### src/rtl/dino_pkg.sv
// Shared game constants: obstacle type codes, screen geometry, sprite size,
// and the slot/FSM types used by the obstacle scroller.
package dino_pkg;

  typedef enum logic [2:0] {
    EMPTY       = 3'd0,
    CAC_3       = 3'd1,
    CAC_2       = 3'd2,
    CAC_THICK_1 = 3'd3,
    CAC_THICK_2 = 3'd4,
    CAC_THIN    = 3'd5,
    BIRD_LOW    = 3'd6,
    BIRD_HIGH   = 3'd7
  } obs_type_e;

  localparam int SCREEN_W    = 640;
  localparam int OBS_TOP     = 352;
  localparam int SPRITE_SIZE = 16;

  localparam logic [15:0] LFSR_SEED = 16'hACE1;

  // One on-screen obstacle: x is the signed left edge in screen pixels.
  typedef struct packed {
    logic              valid;
    logic signed [10:0] x;
    logic [2:0]        otype;
  } slot_t;

  typedef enum logic {
    WAIT_GAP = 1'b0,
    SPAWN    = 1'b1
  } spawn_state_e;

endpackage

### src/rtl/obs_lfsr.sv
// 16-bit Fibonacci LFSR, x^16+x^14+x^13+x^11+1, stepping when enabled.
module obs_lfsr #(
  parameter logic [15:0] SEED = 16'hACE1
) (
  input  logic        clk,
  input  logic        rst_n,
  input  logic        i_en,
  output logic [15:0] o_state
);

  logic [15:0] r_state;
  logic        w_fb;

  assign w_fb    = r_state[15] ^ r_state[13] ^ r_state[12] ^ r_state[10];
  assign o_state = r_state;

  // Shift left, feedback enters at bit 0.
  always_ff @(posedge clk or negedge rst_n) begin
    if (!rst_n)     r_state <= SEED;
    else if (i_en)  r_state <= {r_state[14:0], w_fb};
  end

endmodule

### src/rtl/obs_scroller.sv
// Obstacle slot owner: scrolls slots per frame, spawns from the LFSR, and
// resolves each pixel to a registered sprite address and obstacle type.
module obs_scroller #(
  parameter int NUM_SLOTS   = 2,
  parameter int SCREEN_W    = dino_pkg::SCREEN_W,
  parameter int OBS_TOP     = dino_pkg::OBS_TOP,
  parameter int SCALE_SHIFT = 2,
  parameter int MIN_GAP     = 40
) (
  input  logic       clk,
  input  logic       rst_n,
  input  logic       i_frame_tick,
  input  logic       i_game_active,
  input  logic       i_restart,
  input  logic [3:0] i_speed,
  input  logic [9:0] i_hpos,
  input  logic [9:0] i_vpos,
  output logic [7:0] o_rom_counter,
  output logic [2:0] o_obs_type
);
  import dino_pkg::*;

  localparam int SPRITE_PIX = SPRITE_SIZE << SCALE_SHIFT;
  localparam int GAP_W      = $clog2(MIN_GAP + 32);
  localparam int IDX_W      = (NUM_SLOTS > 1) ? $clog2(NUM_SLOTS) : 1;

  localparam logic signed [10:0] X_SPAWN = 11'(SCREEN_W);
  localparam logic signed [10:0] X_GONE  = 11'(-SPRITE_PIX);
  localparam logic signed [11:0] PIX12   = 12'(SPRITE_PIX);
  localparam logic signed [11:0] TOP12   = 12'(OBS_TOP);

  slot_t [NUM_SLOTS-1:0] r_slots, w_slots_nxt;
  spawn_state_e          r_state, w_state_nxt;
  logic [GAP_W-1:0]      r_gap, w_gap_nxt;

  logic [15:0]           w_lfsr;
  logic [7:0]            w_lfsr_unused;
  logic                  w_accept;

  logic signed [10:0]    w_moved_x [NUM_SLOTS];
  logic [NUM_SLOTS-1:0]  w_alive;
  logic [NUM_SLOTS-1:0]  w_hit;
  logic signed [11:0]    w_dx [NUM_SLOTS];
  logic signed [11:0]    w_dy;
  logic                  w_dy_in;
  logic                  w_any_free;
  logic [IDX_W-1:0]      w_free_idx;

  logic [7:0]            w_rom_nxt, r_rom;
  logic [2:0]            w_type_nxt, r_type;

  // Restart wins over a coincident tick, so it vetoes acceptance.
  assign w_accept      = i_frame_tick & i_game_active & ~i_restart;
  assign w_lfsr_unused = w_lfsr[15:8];

  obs_lfsr #(.SEED(LFSR_SEED)) u_lfsr (
    .clk    (clk),
    .rst_n  (rst_n),
    .i_en   (w_accept),
    .o_state(w_lfsr)
  );

  assign w_dy    = $signed({2'b00, i_vpos}) - TOP12;
  assign w_dy_in = !w_dy[11] && (w_dy < PIX12);

  for (genvar g = 0; g < NUM_SLOTS; g++) begin : g_slot
    assign w_moved_x[g] = $signed(r_slots[g].x) - $signed({7'd0, i_speed});
    assign w_alive[g]   = r_slots[g].valid && (w_moved_x[g] > X_GONE);
    assign w_dx[g]      = $signed({2'b00, i_hpos}) - $signed({r_slots[g].x[10], r_slots[g].x});
    assign w_hit[g]     = r_slots[g].valid && !w_dx[g][11] && (w_dx[g] < PIX12) && w_dy_in;
  end

  // Lowest-index slot that is free after this tick's movement and expiry.
  always_comb begin
    w_any_free = 1'b0;
    w_free_idx = '0;
    for (int i = NUM_SLOTS - 1; i >= 0; i--) begin
      if (!w_alive[i]) begin
        w_any_free = 1'b1;
        w_free_idx = IDX_W'(i);
      end
    end
  end

  // Next slot/gap/FSM state: move and expire first, then attempt the spawn.
  always_comb begin
    w_slots_nxt = r_slots;
    w_gap_nxt   = r_gap;
    w_state_nxt = r_state;
    if (i_restart) begin
      w_slots_nxt = '0;
      w_gap_nxt   = GAP_W'(MIN_GAP);
      w_state_nxt = WAIT_GAP;
    end else if (w_accept) begin
      for (int i = 0; i < NUM_SLOTS; i++) begin
        w_slots_nxt[i].valid = w_alive[i];
        if (r_slots[i].valid) w_slots_nxt[i].x = w_moved_x[i];
      end
      case (r_state)
        WAIT_GAP: begin
          if (r_gap <= GAP_W'(1)) begin
            w_gap_nxt   = '0;
            w_state_nxt = SPAWN;
          end else begin
            w_gap_nxt = r_gap - 1'b1;
          end
        end
        SPAWN: begin
          // With every slot busy we keep retrying on later ticks.
          if (w_any_free) begin
            if (w_lfsr[2:0] != EMPTY)
              w_slots_nxt[w_free_idx] = '{valid: 1'b1, x: X_SPAWN, otype: w_lfsr[2:0]};
            w_gap_nxt   = GAP_W'(MIN_GAP) + GAP_W'(w_lfsr[7:3]);
            w_state_nxt = WAIT_GAP;
          end
        end
        default: w_state_nxt = WAIT_GAP;
      endcase
    end
  end

  // Pixel lookup: first covering slot by lowest index supplies the address.
  always_comb begin
    w_rom_nxt  = '0;
    w_type_nxt = EMPTY;
    for (int i = NUM_SLOTS - 1; i >= 0; i--) begin
      if (w_hit[i]) begin
        w_rom_nxt  = {w_dy[SCALE_SHIFT +: 4], w_dx[i][SCALE_SHIFT +: 4]};
        w_type_nxt = r_slots[i].otype;
      end
    end
  end

  // Slot, gap counter and spawn FSM state.
  always_ff @(posedge clk or negedge rst_n) begin
    if (!rst_n) begin
      r_slots <= '0;
      r_gap   <= GAP_W'(MIN_GAP);
      r_state <= WAIT_GAP;
    end else begin
      r_slots <= w_slots_nxt;
      r_gap   <= w_gap_nxt;
      r_state <= w_state_nxt;
    end
  end

  // One-cycle registered pixel outputs.
  always_ff @(posedge clk or negedge rst_n) begin
    if (!rst_n) begin
      r_rom  <= '0;
      r_type <= EMPTY;
    end else begin
      r_rom  <= w_rom_nxt;
      r_type <= w_type_nxt;
    end
  end

  assign o_rom_counter = r_rom;
  assign o_obs_type    = r_type;

endmodule
### config.mk
export PLATFORM = ihp-sg13g2
export DESIGN_NAME = obs_scroller
export DESIGN_NICKNAME = d
export VERILOG_FILES = /design/src/rtl/dino_pkg.sv /design/src/rtl/obs_lfsr.sv /design/src/rtl/obs_scroller.sv
export SDC_FILE = /design/constraint.sdc
export NUM_CORES = 1
export LEC_CHECK = 0
export BUFFER_PORTS_ARGS = -buffer_cell sg13g2_buf_4
export CAP_MARGIN = 15
export CORE_MARGIN = 20
export CORE_UTILIZATION = 50
export CTS_BUF_LIST = sg13g2_buf_8
export CTS_CLUSTER_SIZE = 7
export DETAILED_ROUTE_END_ITERATION = 6
export PLACE_DENSITY_LB_ADDON = 0.15
export RECOVER_POWER = 25
export SETUP_SLACK_MARGIN = 0.3
export SYNTH_ARGS = -nofsm -noshare
export SYNTH_HDL_FRONTEND = slang
export SYNTH_SLANG_ARGS = --single-unit
### constraint.sdc
create_clock -name clk -period 6.03 [get_ports clk]
set_clock_uncertainty 0.2 [all_clocks]
set_input_delay 0.3015 -clock clk [delete_from_list [all_inputs] [get_ports clk]]
set_output_delay 0.3015 -clock clk [all_outputs]
set_load 0.02 [all_outputs]
# Word-level counts from Yosys, hierarchy flattened

Cells that the tools add are included.

Register bits: 65
Latch bits: 0
Bits in writable memories: 0
Memory bits (read-only): 0
Input bits: 29
Output and inout bits: 11
Word-level logic and storage cells: 85
Memories kept: 0

$add $sub $neg: 7
$mul: 0
Divide/modulo/power cells: 0
Order comparisons: 8
Equal/unequal tests: 1
Shifts and indexed selects: 0
Mux-type cells: 31
Bitwise operators: 7
Reduce and logical (&&, ||, !) cells: 20

Operators with widths:

| operator                                                                          | count |
|---|---|
| 30-bit two-way mux                                                                | 5 |
| 11-bit two-way mux                                                                | 6 |
| 30-bit bitwise mux                                                                | 1 |
| 7-bit two-way mux                                                                 | 4 |
| 12-bit by 8-bit < comparator with 1-bit output (second input constant)            | 2 |
| 11-bit by 11-bit subtractor with 12-bit output                                    | 2 |
| 11-bit by 7-bit greater-than comparator with 1-bit output (second input constant) | 2 |
| 11-bit by 5-bit subtractor with 11-bit output                                     | 2 |
| 8-bit two-way mux                                                                 | 2 |
| 15-bit demux with 1-bit select                                                    | 1 |
| 15-bit two-way mux                                                                | 1 |
| 7-bit case mux with 2 select lines                                                | 1 |
| 11-bit by 8-bit < comparator with 1-bit output (second input constant)            | 1 |
| 10-bit by 9-bit subtractor with 11-bit output (second input constant)             | 1 |
| 1-bit logical AND                                                                 | 10 |
| 2-bit nonzero test                                                                | 4 |
| 6-bit by 5-bit adder with 7-bit output (first input constant)                     | 1 |
| 7-bit by 1-bit <= comparator with 1-bit output (second input constant)            | 1 |
| 1-bit two-way mux                                                                 | 7 |
| 7-bit by 1-bit subtractor with 7-bit output (second input constant)               | 1 |
| 3-bit two-way mux                                                                 | 2 |
| 4-bit AND reduction                                                               | 1 |
| 1-bit logical NOT                                                                 | 3 |
| 3-bit by 2-bit inequality test with 1-bit output (second input constant)          | 1 |
| 8 further kinds                                                                   | 12 |

# Logic depth before layout (Yosys ltp)

Depth after elaboration: 15
Depth in mapped cells: 12
Gate-level depth less buffers: 9

# By module

Synthesis repeated with hierarchy kept, for this count alone.

Cells, all modules: 655
Area, all modules: 8889.9 sq um

By module, submodules not included:

| module       | times used | cells each | area each (sq um) | sequential area each (sq um) |
|---|---|---|---|---|
| obs_scroller | 1          | 600        | 7621.7            | 2400.5 |
| obs_lfsr     | 1          | 55         | 1268.3            | 783.8 |

# Worst setup path after synthesis

No wires, ideal clock.

Kind: input -> register
From: input i_speed[1]
To: register r_gap[0]
Library setup time: 0.118 ns
Arrival time: 1.704 ns
Data required time: 5.712 ns
Slack: 4.009 ns
Stages: 12
Path buffers: 3
Path through: buf_8 > nand3b_1 > nand3_1 > nand3_1 > o21ai_1 > mux2_1 > nor4_2 > nand3_1 > buf_4 > and2_2 > buf_8 > mux2_1

Cells in the longest elaborated chain, start to end: 7
Elaborated cells on any way between the ends: 10
Those cells by class: add/sub (2); order compare (2); eq/ne (1); mux (2); reduce/logical (3)

RTL lines:

| what                                                                  | RTL line            | text |
|---|---|---|
| from (decl)                                                           | obs_scroller.sv:15  | `input logic [3:0] i_speed,` |
| 11-bit by 5-bit subtractor with 11-bit output                         | obs_scroller.sv:67  | `assign w_moved_x[g] = $signed(r_slots[g].x) - $signed({7'd0, i_speed});` |
| 11-bit by 7-bit greater-than comparator with 1-bit output             | obs_scroller.sv:68  | `assign w_alive[g] = r_slots[g].valid && (w_moved_x[g] > X_GONE);` |
| 1-bit logical AND                                                     | obs_scroller.sv:68  |  |
| 1-bit two-way mux                                                     | obs_scroller.sv:78  | `if (!w_alive[i]) begin` |
| 1-bit two-way mux (*)                                                 | obs_scroller.sv:78  |  |
| 3-bit by 2-bit inequality test with 1-bit output (no source line) (*) | n/a                 |  |
| 2-bit AND reduction (no source line) (*)                              | n/a                 |  |
| to (signal assigned)                                                  | obs_scroller.sv:138 | `r_gap <= GAP_W'(MIN_GAP);` |
| to (signal assigned)                                                  | obs_scroller.sv:142 | `r_gap <= w_gap_nxt;` |
| to (decl)                                                             | obs_scroller.sv:34  | `logic [GAP_W-1:0] r_gap, w_gap_nxt;` |

Every way passes the cells marked *; elsewhere a longest branch is shown, timed or not.
A chain may end at the register's enable or synchronous reset.

# Worst setup path after layout

From: register r_slots[3] (netlist bit)
To: register r_slots[20] (netlist bit)

Cells in the longest elaborated chain, start to end: 14
Elaborated cells on any way between the ends: 16
Those cells by class: add/sub (1); order compare (3); mux (10); reduce/logical (2)

RTL lines:

| what                                                                                                                            | RTL line            | text |
|---|---|---|
| from (decl)                                                                                                                     | obs_scroller.sv:32  | `slot_t [NUM_SLOTS-1:0] r_slots, w_slots_nxt;` |
| from (signal assigned)                                                                                                          | obs_scroller.sv:141 | `r_slots <= w_slots_nxt;` |
| 11-bit by 5-bit subtractor with 11-bit output (*)                                                                               | obs_scroller.sv:67  |  |
| 11-bit by 7-bit greater-than comparator with 1-bit output (*)                                                                   | obs_scroller.sv:68  |  |
| 1-bit logical AND (*)                                                                                                           | obs_scroller.sv:68  |  |
| 1-bit two-way mux                                                                                                               | obs_scroller.sv:78  |  |
| 1-bit by 2-bit < comparator with 1-bit output (implied by the code) / 1-bit greater-or-equal comparator (equally long branches) | obs_scroller.sv:112 | `w_slots_nxt[w_free_idx] = '{valid: 1'b1, x: X_SPAWN, otype: w_lfsr[2:0]};` |
| 1-bit logical AND (implied by the code)                                                                                         | obs_scroller.sv:112 |  |
| 15-bit two-way mux (implied by the code)                                                                                        | obs_scroller.sv:112 |  |
| 15-bit demux with 1-bit select                                                                                                  | obs_scroller.sv:112 |  |
| 30-bit bitwise mux                                                                                                              | obs_scroller.sv:112 |  |
| 30-bit two-way mux                                                                                                              | obs_scroller.sv:111 | `if (w_lfsr[2:0] != EMPTY)` |
| 30-bit two-way mux (*)                                                                                                          | obs_scroller.sv:110 | `if (w_any_free) begin` |
| 30-bit two-way mux (*)                                                                                                          | obs_scroller.sv:99  | `case (r_state)` |
| 30-bit two-way mux (*)                                                                                                          | obs_scroller.sv:94  | `end else if (w_accept) begin` |
| 30-bit two-way mux (*)                                                                                                          | obs_scroller.sv:90  | `if (i_restart) begin` |

Every way passes the cells marked *; elsewhere a longest branch is shown, timed or not. The select of a mux whose other input is x is not followed.

==> results.sh <==
export IMPL_period_share_pct=42.4
export IMPL_die_w_um=172
export IMPL_finalSetupViolations=0
export IMPL_worst_r2r_setup_slack_ps=3470
export IMPL_wl_metal2_um=8790
export IMPL_netlist_area_leader_share_pct=36.3
export IMPL_drv_cap=0
export IMPL_synthTopCellsByArea="dfrbpq_1 36%, a21oi_1 6.8%, o21ai_1 6.6%"
export IMPL_cts_root_buf="buf_8"
export IMPL_fmax_ghz=0.391
export IMPL_worst_pin_slew_ps=382
export IMPL_clkSlewWorstSetupHoldPaths_ps=30
export IMPL_yosysTopAreaCell="dfrbpq_1"
export IMPL_antenna_found_initial=0
export IMPL_clockBufferDepth=2
export IMPL_violations="max-fanout violations"
export IMPL_cp_top_family="simple AND/OR/NAND/NOR gates"
export IMPL_leakagePower_nw=505
export IMPL_hold_viol=0
export IMPL_worst_slack_ps=3470
export IMPL_drive_gt1_share_pct=8.99
export IMPL_relSlewSlack_pct=84.8
export IMPL_critPathMaxStageDelay_ps=360
export IMPL_min_path_type="input port to flip-flop"
export IMPL_p_comb_share_pct=15.2
export IMPL_tap_cells=0
export IMPL_grt_pass1_wl_um=27500
export IMPL_cp_endpoint="r_slots[20]"
export IMPL_yosysWarnings=1
export IMPL_io_buffers=37
export IMPL_die_h_um=172
export IMPL_netlist_area_mm2=0.00876
export IMPL_ys_ff_latch=65
export IMPL_fin_crit_ps=2560
export IMPL_grt_max_degree=17
export IMPL_core_area_mm2=0.0170
export IMPL_ys_flop_type="dfrbpq_1"
export IMPL_clkPwrFrac_pct=28.0
export IMPL_hold_depth=2
export IMPL_num_vias=4484
export IMPL_ios=40
export IMPL_r2r_start="r_slots[3]"
export IMPL_ir_worst_vdd_mv=4.97
export IMPL_drt_iter0_drc=220
export IMPL_drv_fanout=1
export IMPL_h_tree_depth=4
export IMPL_ys_types=38
export IMPL_critPathCaptureType="flip-flop"
export IMPL_cp_max_fo=7
export IMPL_wl_per_cell_um=24.1
export IMPL_synth_seq_area_share_pct=36.3
export IMPL_nets=717
export IMPL_gr_total_overflow=0
export IMPL_startpoint="r_slots[3]"
export IMPL_track_usage_pct=7.95
export IMPL_cts_buffers=17
export IMPL_syn_inst=640
export IMPL_cts_tree="done"
export IMPL_wl_metal3_um=7600
export IMPL_pre_cts_slack_ps=3460
export IMPL_diodes=0
export IMPL_area_delta_synth_final_pct=9.03
export IMPL_crit_buf_inv=2
export IMPL_instances_no_fill=701
export IMPL_rsz0062_at_grt="no"
export IMPL_drt_first_pass_iters=4
export IMPL_p_switching_mw=0.283
export IMPL_fin_setup_tns_ps=0
export IMPL_cts_sinks=65
export IMPL_wl_metal4_um=544
export IMPL_worstPathArrival_ps=2460
export IMPL_outcome="complete, but fails checks"
export IMPL_avgViaCountPerCell=6.40
export IMPL_avgSynthCellArea_um2=13.7
export IMPL_dp_final_hpwl_um=13500
export IMPL_rows=34
export IMPL_switching_share_pct=22.6
export IMPL_syn_num_nets=669
export IMPL_worst_setup_path_start_kind="flip-flop"
export IMPL_routed_wl_um=16900
export IMPL_grt_pass1_vias=4431
export IMPL_clk_latency_ps=220
export IMPL_slew_viol_final=0
export IMPL_start_util_pct=51.6
export IMPL_drcViolationCount=0
export IMPL_required_ps=5930
export IMPL_p_per_area_mw_per_mm2=131
export IMPL_r2r_cells=11
export IMPL_dp_cells=668
export IMPL_gp_congestion=0.462
export IMPL_ant_nets=0
export IMPL_worstPathCellList="buf_1 > nand3b_1 > nand3_1 > nand3_1 > o21ai_1 > mux2_1 > nor4_2 > nand3b_1 > buf_1 > nand4_1 > a21oi_1"
export IMPL_cp_depth=11
export IMPL_cp_slowest_cell="nand3b_1"
export IMPL_p_int_mw=0.971
export IMPL_crit_type="flip-flop to flip-flop"
export IMPL_dieArea_mm2=0.0297
export IMPL_power_share_sequential_pct=56.8
export IMPL_post_cts_resized=0
export IMPL_r2r_end="r_slots[20]"
-- through the flow --
| stage | hold slack (ps) | util (%) | instance area [µm²] | power [mW] |
|---|---|---|---|---|
| 2_1_floorplan | 57.2 | - | 8760 | 0.853 |
| 6_report | 29.2 | 56.3 | 9550 | 1.25 |
| 3_3_place_gp | 63.6 | 53.4 | 9060 | 0.898 |
| 4_1_cts | 3.22 | 56.3 | 9540 | 1.26 |
| 3_5_place_dp | 72.6 | 53.4 | 9060 | 0.906 |
| 5_1_grt | 8.29 | 56.3 | 9550 | 1.30 |
-- repair_timing --
item / in CTS / in global routing
setup buffers: 0 / 0
hold endpoints to repair: 0 / 1
setup endpoints to repair: 0 / 0
hold buffers: 0 / 1
-- power groups by stage --
| stage | Sequential [mW] | Combinational [mW] | Clock [mW] |
|---|---|---|---|
| 6_report | 0.712 | 0.191 | 0.351 |
| 5_1_grt | 0.718 | 0.213 | 0.373 |
| 4_1_cts | 0.712 | 0.191 | 0.355 |
| 2_1_floorplan | 0.700 | 0.153 | 0 |
| 3_3_place_gp | 0.715 | 0.183 | 0 |
| 3_5_place_dp | 0.717 | 0.189 | 0 |
-- state kept, by name (all words and copies together) (netlist names) --
name            count
o_obs_type          3
o_rom_counter       8
r_gap               7
r_slots            30
r_state             1
u_lfsr.o_state     16
-- synthesized netlist by cell type (5+ instances only) --
cell      instances
a21oi_1          66
nand2_1          66
dfrbpq_1         65
o21ai_1          64
nor2_1           53
inv_1            37
buf_1            31
nor2b_1          30
and2_1           21
nor3_1           21
xnor2_1          20
mux2_1           19
nand2b_1         18
nand3_1          18
a221oi_1         16
a22oi_1          10
buf_2            10
xor2_1           10
nor4_1            9
a21o_1            8
nand3b_1          6
nand4_1           6
and3_1            5
-- cells by family (layout without fill, tap and decap cells) --
kind of cell,count (synthesis),count (layout),share of synthesized area (%)
and+or+nand+nor,273,273,27.6
AOI/OAI and AO/OA,165,165,18.7
muxes,19,19,3.93
DFF,65,65,36.3
xor gates and xnor gates,30,30,4.97
buffers and inverters,88,149,8.49
-- final cells by class --
class                      instances  area (µm²)
clock buffer                      17         401
clock inverter                    15        81.6
fill                             991        7410
inverter                          38         209
multi-input combinational        487        4830
sequential                        65        3180
timing repair buffer              79         844
-- cell usage in the layout, fill, tap and decap left out, drive strengths merged, types with 5 or more instances in the layout --
| cell | count |
|---|---|
| buf | 95 |
| a21oi | 67 |
| nand2 | 66 |
| dfrbpq | 65 |
| o21ai | 64 |
| nor2 | 55 |
| inv | 53 |
| nor2b | 31 |
| nor3 | 23 |
| and2 | 22 |
| xnor2 | 20 |
| mux2 | 19 |
| nand2b | 19 |
| nand3 | 18 |
| a221oi | 16 |
| xor2 | 10 |
| a22oi | 10 |
| nor4 | 10 |
| a21o | 8 |
| nand3b | 6 |
| nand4 | 6 |
| and3 | 5 |
-- worst min-delay path by stage --
| stage | from | slack [ps] | to |
|---|---|---|---|
| CTS | i_vpos[5] | 3 | o_rom_counter[7] |
| detailed placement | u_lfsr.o_state[14] | 70 | u_lfsr.o_state[15] |
| global placement | u_lfsr.o_state[11] | 60 | u_lfsr.o_state[12] |
| finish | i_vpos[3] | 30 | o_rom_counter[5] |
| floorplan | u_lfsr.o_state[9] | 60 | u_lfsr.o_state[10] |
| global route | i_vpos[3] | 8 | o_rom_counter[5] |
-- per-layer routing --
metal   up-vias  global-route usage, %  share of wire (%)
Metal1     2349                      -                  -
Metal2     2036                   20.2                 52
Metal3       99                   12.3                 45
Metal4        0                  0.124                3.2
Metal5        -                      0                  0
(Power assumes the default switching activity.)
